<file path="src/rtl/serial_word_loader_pkg.sv">
// Shared definitions for the serial word loader and its downstream comparer.
// Optional feature macro: SWL_PARITY_EN (adds a trailing even-parity bit).
package serial_word_loader_pkg;

  typedef enum logic [1:0] {
    ST_IDLE   = 2'd0,
    ST_SHIFT  = 2'd1,
    ST_PARITY = 2'd2,
    ST_DONE   = 2'd3
  } swl_state_e;

  // Word width, shared with the equality comparer downstream.
  localparam int SWL_WIDTH_DEFAULT   = 16;
  localparam int SWL_TIMEOUT_DEFAULT = 1023;

endpackage

</file>
<file path="src/rtl/serial_word_loader_gap_timer.sv">
// Saturating inter-bit gap counter. reached pulses on the idle cycle whose
// count would land on TIMEOUT, so the FSM can abort on that same edge.
module swl_gap_timer #(
  parameter int TIMEOUT = 1023
) (
  input  logic clk,
  input  logic rst,
  input  logic clr,
  input  logic en,
  output logic reached
);

  localparam int TW = $clog2(TIMEOUT + 1);
  localparam logic [TW-1:0] LIMIT    = TW'(TIMEOUT);
  localparam logic [TW-1:0] LIMIT_M1 = TW'(TIMEOUT - 1);

  logic [TW-1:0] cnt_q;
  logic [TW-1:0] cnt_d;

  // Next count: clear wins, otherwise count idle cycles up to the limit.
  always_comb begin
    cnt_d = cnt_q;
    if (clr) begin
      cnt_d = '0;
    end else if (en && (cnt_q != LIMIT)) begin
      cnt_d = cnt_q + 1'b1;
    end
  end

  assign reached = en && !clr && (cnt_q == LIMIT_M1);

  // Count register.
  always_ff @(posedge clk or posedge rst) begin
    if (rst) begin
      cnt_q <= '0;
    end else begin
      cnt_q <= cnt_d;
    end
  end

endmodule

</file>
<file path="src/rtl/serial_word_loader.sv">
// Serial-to-parallel word loader, MSB first, with start/valid handshake,
// inter-bit timeout and a one-cycle completion strobe.
// Optional feature macro: SWL_PARITY_EN (one extra even-parity bit per frame).
module serial_word_loader
  import serial_word_loader_pkg::*;
#(
  parameter int N       = SWL_WIDTH_DEFAULT,
  parameter int TIMEOUT = SWL_TIMEOUT_DEFAULT
) (
  input  logic         clk,
  input  logic         rst,
  input  logic         start,
  input  logic         bit_in,
  input  logic         bit_valid,
  output logic [N-1:0] word_out,
  output logic         word_valid,
  output logic         busy,
  output logic         err
);

  localparam int CW = $clog2(N);
  localparam logic [CW-1:0] CNT_LAST = CW'(N - 1);

  swl_state_e    state_q, state_d;
  logic [N-1:0]  sreg_q, sreg_d;
  logic [CW-1:0] cnt_q, cnt_d;
  logic [N-1:0]  word_q, word_d;
  logic          word_valid_q, word_valid_d;
  logic          err_q, err_d;
  logic          gap_clr;
  logic          gap_en;
  logic          gap_reached;

  swl_gap_timer #(
    .TIMEOUT(TIMEOUT)
  ) u_gap_timer (
    .clk     (clk),
    .rst     (rst),
    .clr     (gap_clr),
    .en      (gap_en),
    .reached (gap_reached)
  );

  // Frame sequencing: next state, shift data, strobes and timer control.
  always_comb begin
    state_d      = state_q;
    sreg_d       = sreg_q;
    cnt_d        = cnt_q;
    word_d       = word_q;
    word_valid_d = 1'b0;
    err_d        = 1'b0;
    gap_clr      = 1'b0;
    gap_en       = 1'b0;

    unique case (state_q)
      ST_IDLE: begin
        gap_clr = 1'b1;
        // A bit_valid coincident with start is deliberately dropped.
        if (start) begin
          state_d = ST_SHIFT;
          sreg_d  = '0;
          cnt_d   = '0;
        end
      end

      ST_SHIFT: begin
        if (bit_valid) begin
          gap_clr = 1'b1;
          sreg_d  = {sreg_q[N-2:0], bit_in};
          cnt_d   = cnt_q + 1'b1;
          if (cnt_q == CNT_LAST) begin
            cnt_d = '0;
`ifdef SWL_PARITY_EN
            state_d = ST_PARITY;
`else
            state_d = ST_DONE;
`endif
          end
        end else begin
          gap_en = 1'b1;
          if (gap_reached) begin
            state_d = ST_IDLE;
            err_d   = 1'b1;
          end
        end
      end

`ifdef SWL_PARITY_EN
      ST_PARITY: begin
        if (bit_valid) begin
          gap_clr = 1'b1;
          if (^{sreg_q, bit_in} == 1'b0) begin
            state_d = ST_DONE;
          end else begin
            state_d = ST_IDLE;
            err_d   = 1'b1;
          end
        end else begin
          gap_en = 1'b1;
          if (gap_reached) begin
            state_d = ST_IDLE;
            err_d   = 1'b1;
          end
        end
      end
`endif

      ST_DONE: begin
        gap_clr      = 1'b1;
        word_d       = sreg_q;
        word_valid_d = 1'b1;
        state_d      = ST_IDLE;
      end

      default: begin
        gap_clr = 1'b1;
        state_d = ST_IDLE;
      end
    endcase
  end

  // State and registered outputs.
  always_ff @(posedge clk or posedge rst) begin
    if (rst) begin
      state_q      <= ST_IDLE;
      sreg_q       <= '0;
      cnt_q        <= '0;
      word_q       <= '0;
      word_valid_q <= 1'b0;
      err_q        <= 1'b0;
    end else begin
      state_q      <= state_d;
      sreg_q       <= sreg_d;
      cnt_q        <= cnt_d;
      word_q       <= word_d;
      word_valid_q <= word_valid_d;
      err_q        <= err_d;
    end
  end

  assign word_out   = word_q;
  assign word_valid = word_valid_q;
  assign busy       = (state_q != ST_IDLE);
  assign err        = err_q;

endmodule

</file>
<file path="config.mk">
export PLATFORM = asap7
export DESIGN_NAME = serial_word_loader
export DESIGN_NICKNAME = d
export VERILOG_FILES = /design/src/rtl/serial_word_loader_pkg.sv /design/src/rtl/serial_word_loader_gap_timer.sv /design/src/rtl/serial_word_loader.sv
export SDC_FILE = /design/constraint.sdc
export NUM_CORES = 1
export LEC_CHECK = 0
export ABC_CLOCK_PERIOD_IN_PS = 920
export BUFFER_PORTS_ARGS = -buffer_cell BUFx2_ASAP7_75t_R
export CORE_ASPECT_RATIO = 0.6
export CORE_UTILIZATION = 56
export CORNER = WC
export CTS_CLUSTER_DIAMETER = 5
export DETAILED_ROUTE_END_ITERATION = 6
export PLACE_DENSITY = 0.77
export SYNTH_ARGS = -nofsm -noshare
export SYNTH_HDL_FRONTEND = slang
export SYNTH_HIERARCHICAL = 1
export SYNTH_MINIMUM_KEEP_SIZE = 0
export SYNTH_SLANG_ARGS = --single-unit
</file>
<file path="constraint.sdc">
# times in ps, capacitances in fF
create_clock -name clk -period 920 [get_ports clk]
set_clock_uncertainty 15 [all_clocks]
set_input_delay 138 -clock clk [delete_from_list [all_inputs] [get_ports clk]]
set_output_delay 138 -clock clk [all_outputs]
set_load 0.5 [all_outputs]
</file>
**Word level (Yosys, flattened, before mapping)**

Cells that the tools add are included.

- Bits in registers: 50
- Output and inout bits: 19
- Bits of input ports: 5
- Logic and storage cells: 50

- Add/subtract/negate cells: 2
- Eq/ne operators: 9
- Mux-type cells: 22
- Reductions and logical operators: 10

Operators by type and width:

| cell | count |
|---|---|
| 2-to-1 mux 16 bit | 2 |
| one-hot mux 16 bit (2 select lines) | 1 |
| 2-to-1 mux 10 bit | 2 |
| 2-to-1 mux 4 bit | 3 |
| adder 10 x 1 -> 10 bit, second input constant | 1 |
| equality test 10 bit, second input constant | 1 |
| inequality test 10 bit, second input constant | 1 |
| 2-to-1 mux 1 bit | 8 |
| 2-to-1 mux 2 bit | 4 |
| one-hot mux 4 bit (2 select lines) | 1 |
| inequality test 3 bit, second input constant | 2 |
| AND reduction 3 bit | 2 |
| nonzero test 2 bit | 3 |
| adder 4 x 1 -> 4 bit, second input constant | 1 |
| equality test 4 bit, second input constant | 1 |
| inequality test 2 bit, second input constant | 2 |
| one-hot mux 2 bit (2 select lines) | 1 |
| logical AND 1 bit | 3 |
| equality test 2 x 1 -> 1 bit, second input constant | 1 |
| equality test 2 bit, second input constant | 1 |
| zero test 2 bit | 1 |
| zero test 1 bit | 1 |

**Longest topological paths before layout**

Gate-level depths: netlist of run 1.

- Depth in word-level cells: 8
- Depth in mapped cells: 11
- Mapped depth without buffers: 8

**Modules after synthesis**

Netlist of run 1, hierarchy kept.

Modules (own cells, without submodules):

| module | area an instance (sq um) | cells each | seq. area each (sq um) | times used |
|---|---|---|---|---|
| serial_word_loader | 25.544 | 153 | 15.163 | 1 |
| swl_gap_timer | 8.850 | 64 | 3.791 | 1 |

**Worst setup path before layout of run 1**

Ideal clock, no wire load.

- Path type: in2reg
- Start point: input bit_valid
- End point: register err_q, in the netlist err
- Data required time: 871.0 ps
- Stages on the path: 9
- Path slack: 408.0 ps
- Arrival time: 463.0 ps
- Path through: INVx1 AND3x1 BUFx2 INVx1 BUFx4f INVx1 AND4x2 AND4x1 AND2x2

- Elaborated cells on any way between the ends: 10
- Those cells by class: 7 x mux; 3 x reduce/logical

RTL lines:

| what | RTL line | RTL |
|---|---|---|
| from (decl) | serial_word_loader.sv:14 | `input logic bit_valid,` |
| 2-to-1 mux 1 bit | serial_word_loader.sv:67 | `if (bit_valid) begin` |
| 2-to-1 mux 1 bit | serial_word_loader.sv:55 | `unique case (state_q)` |
| net gap_en | serial_word_loader.sv:31 | `logic gap_en;` |
| logical AND 1 bit (2 in series) | serial_word_loader_gap_timer.sv:30 | `assign reached = en && !clr && (cnt_q == LIMIT_M1);` |
| net gap_reached | serial_word_loader.sv:32 | `logic gap_reached;` |
| 2-to-1 mux 1 bit | serial_word_loader.sv:81 | `if (gap_reached) begin` |
| 2-to-1 mux 1 bit | serial_word_loader.sv:67 |  |
| 2-to-1 mux 1 bit | serial_word_loader.sv:55 |  |
| net err_d | serial_word_loader.sv:29 | `logic err_q, err_d;` |
| to (signal assigned) | serial_word_loader.sv:137 | `err_q <= err_d;` |
| to (decl) | serial_word_loader.sv:29 |  |

The timed path passes the listed nets, and every way through them passes these cells.
A chain may end at the register's enable or synchronous reset.

**Final worst setup path of run 1**

- Start point: register state_q[0]
- End point: register err_q, in the netlist err

- Longest elaborated chain between the ends: 8
- Elaborated cells on any way between the ends: 9
- Those cells by class: 1 x eq/ne; 5 x mux; 3 x reduce/logical

RTL lines:

| what | RTL line | RTL |
|---|---|---|
| from (decl) | serial_word_loader.sv:24 | `swl_state_e state_q, state_d;` |
| from (signal assigned) | serial_word_loader.sv:132 | `state_q <= state_d;` |
| equality test 2 x 1 -> 1 bit | serial_word_loader.sv:55 |  |
| 2-to-1 mux 1 bit | serial_word_loader.sv:55 |  |
| net gap_clr | serial_word_loader.sv:30 | `logic gap_clr;` |
| zero test 1 bit | serial_word_loader_gap_timer.sv:30 |  |
| logical AND 1 bit (2 in series) | serial_word_loader_gap_timer.sv:30 |  |
| net gap_reached | serial_word_loader.sv:32 |  |
| 2-to-1 mux 1 bit | serial_word_loader.sv:81 |  |
| 2-to-1 mux 1 bit | serial_word_loader.sv:67 |  |
| 2-to-1 mux 1 bit | serial_word_loader.sv:55 |  |
| net err_d | serial_word_loader.sv:29 |  |

The timed path passes the listed nets, and every way through them passes these cells.

==> summary.md, run 1 <==
| Metric | Value |
|---|---|
| Cells after Synth | 217 |
| DR pass1 iterations | 3 |
| Multi-input combinational cell area | 12.1 um^2 |
| Drt via density | 6.35 |
| LEAKAGE | 329 nW |
| Core area | 59.7 um^2 |
| DIE AREA | 97.8 um^2 |
| Worst setup path class | register to register |
| Main synth FF type | DFFASRHQNx1 |
| Htree depth | 2 |
| Worst setup EP type | register |
| DR WL/cell | 1.54 um |
| GRT Total Usage | 6.41% |
| P&R area growth vs syn | 12.6% |
| Final worst path period share | 63.8% |
| Pins Over Slew Limit | 0 |
| Post-synth top area share | 55.1% |
| FMAX | 1700 MHz |
| I/O pin count | 24 |
| Die Height | 8.07 um |
| Clock root cell | BUFx2 |
| Setup TNS | 0 ps |
| Top Metal Used | M5 |
| Status | complete, no violations |
| Post-synthesis sequential area ratio | 55.1% |
| Initial Utilization | 57.6% |
| Tmin final | 587 ps |
| # setup viols final | 0 |
| Detailed Place HPWL | 368 um |
| Wl on M2 | 212 um |
| CTS resizes | 0 |
| Post-synth ARST share | 100% |
| Relative max-transition margin | 20.0% |
| Finished Core Util | 64.9% |
| CP max stage cell | DFFASRHQNx1 |
| Largest family of logic cells by synthesized area | compound AO/OA/AOI/OAI gates |
| Crit path DAT | 637 ps |
| Mapped Area | 34.4 um^2 |
| Crit-path cells | INVx1 > AND3x1 > INVx1 > INVx1 > AND4x2 > AND4x1 > AND2x2 |
| CP required | 969 ps |
| Clock transition at the registers of the reported paths | 65 ps |
| # clock sinks | 50 |
| Adder-Cell Fraction of Synth Area | 0% |
| Antenna diodes | 0 |
| Cts hold-fix bufs | 0 |
| Least-Margin Pin Slew | 256 ps |
| FF+latch area | 19.0 um^2 |
| Starting DRC count in detailed routing | 70 |
| Place WS | 332 ps |
| DRC violations left | 0 |
| M4 wire length | 64 um |
| Final Hold Vio Count | 0 |
| CTS tree | built |
| DRT Wirelength | 504 um |
| Cell family with most CP delay | simple AND/OR/NAND/NOR gates |
| Avg Inst Size Synth | 0.158 um^2 |
| Xor and xnor area share after synthesis | 0% |
| GP Congestion | 0.581 |
| Unrepaired setup endpoints after global routing | false |
| Antenna Nets Post-Route | 0 |
| Die X | 12.1 um |
| CP Launch Type | register |
| Synth cell types | 28 |
| Grt total ovfl | 0 |
| Max Cap Violations | 0 |
| Synth cell count leaders | DFFASRHQNx1, INVx1, NAND2x1, OA21x2, OAI22x1 |
| Max Buffers Root-to-Sink | 2 |
| Crit-path max FO | 9 |
| Share of layout cells above drive strength 1 | 24.4% |
| Via count | 2078 |
| Largest net degree at the start of global routing | 41 |
| VDD IR max | 2720 uV |
| Simple-gate share of the synthesized area | 16.1% |
| Synth top area cells | DFFASRHQNx1, OAI22x1, OA21x2, NAND2x1, INVx1 |
| CTS buffer count | 5 |
| Vias in the first global route | 1813 |
| Post-CTS Setup Bufs | 0 |
| # port buffers | 23 |
| Final worst setup slack | 333 ps |
| YS warnings | 33 |
| First-pass GRT wire length | 813 um |
| Count leader, synth | DFFASRHQNx1 |
| DR WL M3 | 215 um |
| Tightest Hold Check Type | input port to register |
| Compound-Gate Fraction of Synth Area | 19.2% |
| Max stage delay on crit path | 149 ps |
| Power Density | 4120 nW/um^2 |
| Crit-path most repeated cell | INVx1 |
| Skew-Pair Late Insertion Delay | 85 ps |
| # rows | 22 |
| Fillcell total | 325 |
| FF+latch count, synth | 50 |
| Layout Nets | 288 |
| Leading area contributor after synthesis | DFFASRHQNx1 |
| Worst Path Buf+Inv | 3 |
-- state kept, by name, indices dropped and copies added, names as in the netlist --
register	cells
sreg_q	16
word_out	16
u_gap_timer/cnt_q	10
cnt_q	4
state_q	2
err	1
word_valid	1
-- routing by layer --
metal	GRT usage [%]	up-vias
M7	0	-
M6	0	0
M5	1.50	0
M4	2.31	21
M3	10.2	141
M2	18.0	1124
M1	-	792
-- worst reg2reg max path, stage by stage (launching register included) --
cell	delay [ps]
DFFASRHQNx1	149
INVx1	52
AND3x1	82
INVx1	62
INVx1	62
AND4x2	63
AND4x1	52
AND2x2	32
-- placed cells by master, fill, tap and decap left out --
cell type    synthesis  layout
DFFASRHQNx1         50      50
TIEHIx1              2      50
INVx1               35      34
BUFx2                5      30
NAND2x1             22      22
OA21x2              22      22
OAI22x1             17      17
AND3x1               8       8
NOR2x1               7       7
OR3x1                6       6
AO21x1               5       5
OR4x1                4       4
INVx2                2       3
AOI21x1              3       3
OAI21x1              3       3
OR4x2                3       3
OA211x2              3       3
AND2x2               2       2
NOR3x1               2       2
OR2x2                2       2
AO31x2               1       1
INVx6                0       1
BUFx10               0       1
AND5x1               1       1
AOI211x1             1       1
AND4x2               1       1
AND4x1               1       1
-- kinds of logic after synthesis --
logic type / count (synthesis)
other cells: 2
simple gates: 59
flops: 50
compound gates: 55
buf+inv: 51
-- report_power, final --
part | leakage (nW) | internal, mW | switching (mW)
clock network | 11.1 | 0.00868 | 0.0154
logic | 209 | 0.0272 | 0.0237
registers | 108 | 0.0689 | 0.0156
-- layout make-up --
type / instances / area share [%]
clock buffers: 6 / 1.47
clock inverters: 1 / 0.301
inverters: 37 / 4.29
multi-input cells: 114 / 31.4
flip-flops and latches: 50 / 48.9
well taps: 44 / 3.31
tie cells: 50 / 5.65
repair buffers: 25 / 4.70
-- worst paths after layout --
kind / to / slack, ps / cells past startpoint / start
setup / recovery: err / 333 / 7 / state_q[0]
hold / removal: sreg_q[0] / 52 / 3 / bit_in
setup reg to reg: err / 333 / 7 / state_q[0]
hold reg to reg: sreg_q[15] / 72 / 1 / sreg_q[15]
max in group asynchronous: state_q[0] / 730 / 2 / rst
min in group asynchronous: u_gap_timer/cnt_q[4] / 61 / 2 / rst
-- stage by stage --
| stage | power [mW] | instances | area, um^2 | hold WS (ps) |
|---|---|---|---|---|
| after floorplan | 0.125 | 265 | 36.5 | 68.8 |
| after global placement | 0.137 | 320 | 38.1 | 73.2 |
| after detailed placement | 0.137 | 320 | 38.1 | 74.7 |
| after CTS | 0.161 | 327 | 38.7 | 49.0 |
| after global routing | 0.166 | 327 | 38.7 | 46.9 |
| final | 0.160 | 327 | 38.7 | 52.2 |
Note: power is estimated with default switching activity, not from simulation.
==> run 2: changes to the inputs <==
- ABC_AREA: unset -> 1
- ABC_CLOCK_PERIOD_IN_PS: 920 -> 550
- clock period: 920 -> 550 ps (I/O delays scaled with it)
==> summary.md, run 2 <==
| Metric | Value |
|---|---|
| Status | complete, no violations |
| # rows | 23 (+4.5%) |
| LEAKAGE | 374 nW (+14%) |
| Unrepaired setup endpoints after global routing | false |
| Detailed Place HPWL | 439 um (+19%) |
| I/O pin count | 24 (unchanged) |
| Antenna diodes | 0 (unchanged) |
| # clock sinks | 50 (unchanged) |
| First-pass GRT wire length | 999 um (+23%) |
| Core area | 65.4 um^2 (+9.6%) |
| Starting DRC count in detailed routing | 62 (-11%) |
| Tightest Hold Check Type | input port to register |
| YS warnings | 33 (unchanged) |
| CP Launch Type | register |
| Worst setup EP type | register |
| DR pass1 iterations | 3 (unchanged) |
| Pins Over Slew Limit | 0 (unchanged) |
| GRT Total Usage | 7.28% (+0.87 points) |
| Tmin final | 515 ps (-72.3 ps) |
| Power Density | 6780 nW/um^2 (+64%) |
| Die Height | 8.35 um (+3.5%) |
| Max Cap Violations | 0 (unchanged) |
| Cells after Synth | 251 (+16%) |
| Antenna Nets Post-Route | 0 (unchanged) |
| FMAX | 1940 MHz (+14%) |
| Post-synth top area share | 50.3% (-4.8 points) |
| DIE AREA | 105 um^2 (+7.5%) |
| Largest net degree at the start of global routing | 37 (-9.8%) |
| DRT Wirelength | 585 um (+16%) |
| Most used routing layer in global routing | M2 |
| Via count | 2264 (+9.0%) |
| Cts hold-fix bufs | 1 (+1) |
| Layout Nets | 332 (+15%) |
| Avg Inst Size Synth | 0.150 um^2 (-5.3%) |
| Leading area contributor after synthesis | DFFASRHQNx1 |
| Clock root cell | BUFx2 |
| Max Buffers Root-to-Sink | 2 (unchanged) |
| Worst setup path class | register to register |
| Final Hold Vio Count | 0 (unchanged) |
| Relative max-transition margin | 23.3% (+3.3 points) |
| Commonest cells after routing, fill and taps aside | DFFASRHQNx1, TIEHIx1, INVx1 |
| Die X | 12.6 um (+3.9%) |
| Synth cell types | 29 (+3.6%) |
| Htree depth | 2 (unchanged) |
| # setup viols final | 0 (unchanged) |
| Count leader, synth | DFFASRHQNx1 |
| # port buffers | 23 (unchanged) |
| Post-synth ARST share | 100% (unchanged) |
| DR WL/cell | 1.56 um (+1.5%) |
| CTS buffer count | 5 (unchanged) |
| Post-CTS Setup Bufs | 0 (unchanged) |
| Synth cell count leaders | DFFASRHQNx1, INVx1, NOR2x1 |
| VDD IR max | 4480 uV (+65%) |
| CP required | 610 ps (-359 ps) |
| Crit path DAT | 575 ps (-62 ps) |
| Grt total ovfl | 0 (unchanged) |
| M4 Track Usage GR | 2.04% (-0.27 points) |
| Setup TNS | 0 ps (unchanged) |
| Least-Margin Pin Slew | 246 ps (-10.4 ps) |
| Vias in the first global route | 2137 (+18%) |
| GR Util M3 | 13.8% (+3.6 points) |
| Final worst path period share | 93.6% (+30 points) |
| P&R area growth vs syn | 14.5% |
| Main synth FF type | DFFASRHQNx1 |
| DRC violations left | 0 (unchanged) |
| CTS resizes | 0 (unchanged) |
| Clock transition at the registers of the reported paths | 80 ps (+15 ps) |
| Crit-path max FO | 5 (-4) |
| GP Congestion | 0.581 (about the same) |
| Placed insts | 364 (+14%) |
| CTS tree | built |
| Mapped Area | 37.7 um^2 (+9.5%) |
| GR Util M2 | 17.9% (-0.047 points) |
| Post-synthesis sequential area ratio | 50.3% (-4.8 points) |
| Initial Utilization | 57.6% (about the same) |
| FF+latch count, synth | 50 (unchanged) |
| Skew-Pair Late Insertion Delay | 91 ps (+6 ps) |
| Synth top area cells | DFFASRHQNx1, NOR2x1, OAI22x1, INVx1, AO21x1 |
| Drt via density | 6.05 (-4.7%) |
| Share of layout cells above drive strength 1 | 18.3% (-6.1 points) |
| Finished Layout Cells | 374 (+14%) |
-- run 2: cell types whose count changed in the layout (fill, tap and decap cells not counted), moves of 4 or more --
cell | previous run | this run
NAND2x2 | 0 | 5
NAND2x1 | 22 | 18
AOI21x1 | 3 | 8
OA21x2 | 22 | 2
OAI21x1 | 3 | 11
AO21x1 | 5 | 19
INVx1 | 34 | 45
BUFx2 | 30 | 34
OR4x1 | 4 | 0
NAND3x1 | 0 | 6
OR3x1 | 6 | 0
NOR2x1 | 7 | 37
-- run 2: through the flow --
stage / total power [mW] / hold WS, ps / utilization (%) / cell area [um^2] / worst slack, ps
finish: 0.292 / 11.5 / 65.9 / 43.1 / 35.2
global route: 0.304 / 9.18 / 65.9 / 43.1 / 20.4
CTS: 0.294 / 0.609 / 65.8 / 43.0 / 38.4
detailed placement: 0.252 / 74.3 / 64.3 / 42.0 / 24.8
global placement: 0.250 / 72.3 / 64.3 / 42.0 / 39.0
floorplan: 0.235 / 69.2 / - / 39.8 / 27.6
-- run 2: path summary, 6_finish.rpt --
path                                       from                   end  slack (ps)  cells after the start
max in group asynchronous                   rst           word_out[0]         335                      4
max reg2reg                          state_q[0]            state_q[1]          35                     10
max                                  state_q[0]            state_q[1]          35                     10
min in group asynchronous                   rst  u_gap_timer/cnt_q[1]          22                      3
min                                       start              cnt_q[3]          12                      4
min reg2reg                u_gap_timer/cnt_q[9]  u_gap_timer/cnt_q[9]          70                      1
-- run 2: layout make-up --
type / count / area (um^2)
Tie cell: 50 / 2.19
Timing Repair Buffer: 30 / 2.20
Inverter: 49 / 2.23
Multi-Input combinational cell: 141 / 15.3
Clock inverter: 3 / 0.569
Fill cell: 345 / 22.3
Sequential cell: 50 / 19.0
Tap cell: 46 / 1.34
Clock buffer: 5 / 0.365
-- run 2: report_power, final --
part           internal (mW)  switching, mW
Sequential             0.104         0.0250
Combinational         0.0479         0.0724
Clock                 0.0113         0.0311
-- run 2: cell families after synthesis --
| group | synth area share (%) |
|---|---|
| DFF | 50.3 |
| and+or+nand+nor | 22.7 |
| buffers and inverters | 8.90 |
| other | 0.232 |
| AOI/OAI and AO/OA | 17.4 |
| xor gates and xnor gates | 0.426 |
-- run 2: routing by layer --
metal  share of wire (%)  wire (um)
M4                   8.5         50
M7                     0          0
M5                   2.7         16
M2                    42        244
M3                    47        273
M6                     0          0
-- run 2: worst max-delay path, cell delays in order, from the launching register on --
cell and delay [ps]:
DFFASRHQNx1 115, INVx2 32, AND3x1 65, INVx1 53, NOR2x1 34, AND4x1 59, NOR2x1 22, NAND2x1 25
NAND2x1 19, NOR2x1 25, AND2x2 35
==> run 3: changes to the inputs <==
- CTS_BUF_LIST: unset -> BUFx4_ASAP7_75t_R BUFx8_ASAP7_75t_R BUFx16f_ASAP7_75t_R
==> summary.md, run 3 (same netlist as run 2, synthesis figures left out) <==
| Metric | Value |
|---|---|
| Status | complete, no violations |
| First-pass GRT wire length | 1.00 mm (+0.10%) |
| Multi-input combinational cell area | 15.3 um^2 (unchanged) |
| FF-to-FF End | state_q[1] |
| M4 Track Usage GR | 2.15% (+0.11 points) |
| Max Buffers Root-to-Sink | 2 (unchanged) |
| Relative max-transition margin | 22.2% (-1.1 points) |
| Skew-Pair Late Insertion Delay | 86 ps (-5 ps) |
| Sw frac | 43.1% (-0.84 points) |
| Worst setup EP type | register |
| Antenna diodes | 0 (unchanged) |
| Crit path DAT | 562 ps (-13 ps) |
| Tmin final | 512 ps (-3.12 ps) |
| Clock transition at the registers of the reported paths | 47 ps (-33 ps) |
| # port buffers | 23 (unchanged) |
| DR pass1 iterations | 3 (unchanged) |
| # setup viols final | 0 (unchanged) |
| Comb pwr share | 40.6% (-0.7 points) |
| Via count | 2288 (+1.1%) |
| Core area | 65.4 um^2 (unchanged) |
| Drt via density | 6.13 (+1.3%) |
| Worst setup path class | register to register |
| CP required | 600 ps (-10 ps) |
| # clock sinks | 50 (unchanged) |
| # rows | 23 (unchanged) |
| Die X | 12.6 um (unchanged) |
| Pint | 0.169 mW (+3.1%) |
| Setup TNS | 0 ps (unchanged) |
| GR Util M2 | 18.1% (+0.21 points) |
| R2R setup slack | 38 ps (+3 ps) |
| Reg power frac | 43.5% (-0.7 points) |
| GRT Total Usage | 7.29% (about the same) |
| DRC violations left | 0 (unchanged) |
| Starting DRC count in detailed routing | 82 (+32%) |
| GP Congestion | 0.581 (unchanged) |
| VDD IR max | 5010 uV (+12%) |
| CTS buffer count | 5 (unchanged) |
| Worst setup path end | state_q[1] |
| Pwr Total | 0.297 mW (+1.6%) |
| I/O pin count | 24 (unchanged) |
| Share of layout cells above drive strength 1 | 18.0% (-0.25 points) |
| Crit-path max FO | 5 (unchanged) |
| DRT Wirelength | 586 um (+0.17%) |
| CTS tree | built |
| Detailed Place HPWL | 439 um (unchanged) |
| Pins Over Slew Limit | 0 (unchanged) |
| FF+latch area | 19.0 um^2 (unchanged) |
| Die Height | 8.35 um (unchanged) |
| Most used routing layer in global routing | M2 |
| Vias in the first global route | 2137 (unchanged) |
| DIE AREA | 105 um^2 (unchanged) |
| Grt total ovfl | 0 (unchanged) |
| Commonest cells after routing, fill and taps aside | DFFASRHQNx1, TIEHIx1, INVx1 |
| Fillcell total | 344 (-0.29%) |
| Htree depth | 2 (unchanged) |
| Depth of the most critical reg-to-reg path | 10 (unchanged) |
| FMAX | 1950 MHz (+0.61%) |
| Layout Nets | 331 (-0.30%) |
| Final Hold Vio Count | 0 (unchanged) |
| Worst setup path start | state_q[0] |
| Clock root cell | BUFx4 |
| Unrepaired setup endpoints after global routing | false |
| Least-Margin Pin Slew | 249 ps (+3.53 ps) |
| Largest net degree at the start of global routing | 37 (unchanged) |
| Switching pwr | 0.128 mW (-0.34%) |
| Antenna Nets Post-Route | 0 (unchanged) |
| Max Cap Violations | 0 (unchanged) |
| DR WL/cell | 1.57 um (+0.44%) |
| Tightest Hold Check Type | input port to asynchronous set/reset pin |
| LEAKAGE | 377 nW (+0.69%) |
| FF-to-FF Start | state_q[0] |
| Initial Utilization | 57.6% (unchanged) |
| Power share of the clock group | 16.0% (+1.5 points) |
| GR Util M3 | 13.6% (-0.15 points) |
| Final worst path period share | 93.0% (-0.57 points) |
| P&R area growth vs syn | 14.7% |
| CP Launch Type | register |
| Power Density | 6880 nW/um^2 (+1.4%) |
## run 3: cell types whose count changed in the layout (fill, tap and decap cells not counted)
cell	delta
BUFx2	-6
BUFx4	+5
## run 3: how the worst min path moves through the flow
stage	endpoint	slack, ps	start
after detailed placement	u_gap_timer/cnt_q[9]	74	u_gap_timer/cnt_q[9]
after global routing	u_gap_timer/cnt_q[1]	11	rst
after CTS	u_gap_timer/cnt_q[1]	12	rst
final	u_gap_timer/cnt_q[1]	9	rst
after global placement	sreg_q[15]	72	sreg_q[15]
after floorplan	sreg_q[15]	69	sreg_q[15]
## run 3: per-layer routing
layer	up-vias	routed length [um]
M7	-	0
M6	0	0
M5	0	19
M4	21	52
M3	111	273
M2	1274	241
M1	882	-
## run 3: metrics by stage
step | hold WS [ps] | instances | area (um^2) | setup slack, ps | util [%]
after global placement | 72.3 | 364 | 42.0 | 39.0 | 64.3
after floorplan | 69.2 | 299 | 39.8 | 27.6 | -
after CTS | 12.3 | 373 | 43.2 | 41.9 | 66.0
final | 8.90 | 373 | 43.2 | 38.3 | 66.0
after detailed placement | 74.3 | 364 | 42.0 | 24.8 | 64.3
after global routing | 11.0 | 373 | 43.2 | 23.9 | 66.0
## run 3: power groups by stage
stage | registers (mW) | clock network, mW | logic (mW)
detailed placement | 0.131 | 0 | 0.121
floorplan | 0.130 | 0 | 0.105
finish | 0.129 | 0.0474 | 0.120
global placement | 0.131 | 0 | 0.119
global route | 0.131 | 0.0498 | 0.129
CTS | 0.129 | 0.0480 | 0.122
## run 3: worst max-delay path, cell delays in order (launching register included)
cell and delay (ps):
DFFASRHQNx1 106, INVx2 31, AND3x1 65, INVx1 53, NOR2x1 34, AND4x1 59, NOR2x1 22, NAND2x1 25
NAND2x1 19, NOR2x1 25, AND2x2 35
## run 3: final cells by class
| class | instances | area share (%) |
|---|---|---|
| inverters | 49 | 5.17 |
| clock inverters | 3 | 1.32 |
| tie cells | 50 | 5.06 |
| well taps | 46 | 3.11 |
| repair buffers | 29 | 4.93 |
| multi-input cells | 141 | 35.3 |
| flip-flops and latches | 50 | 43.9 |
| clock buffers | 5 | 1.18 |
## run 3: repair_timing
action / CTS / global route
gates resized for setup: 0 / 0
endpoints found under the hold margin: 1 / 0
hold buffers: 1 / 0
setup buffers: 0 / 0
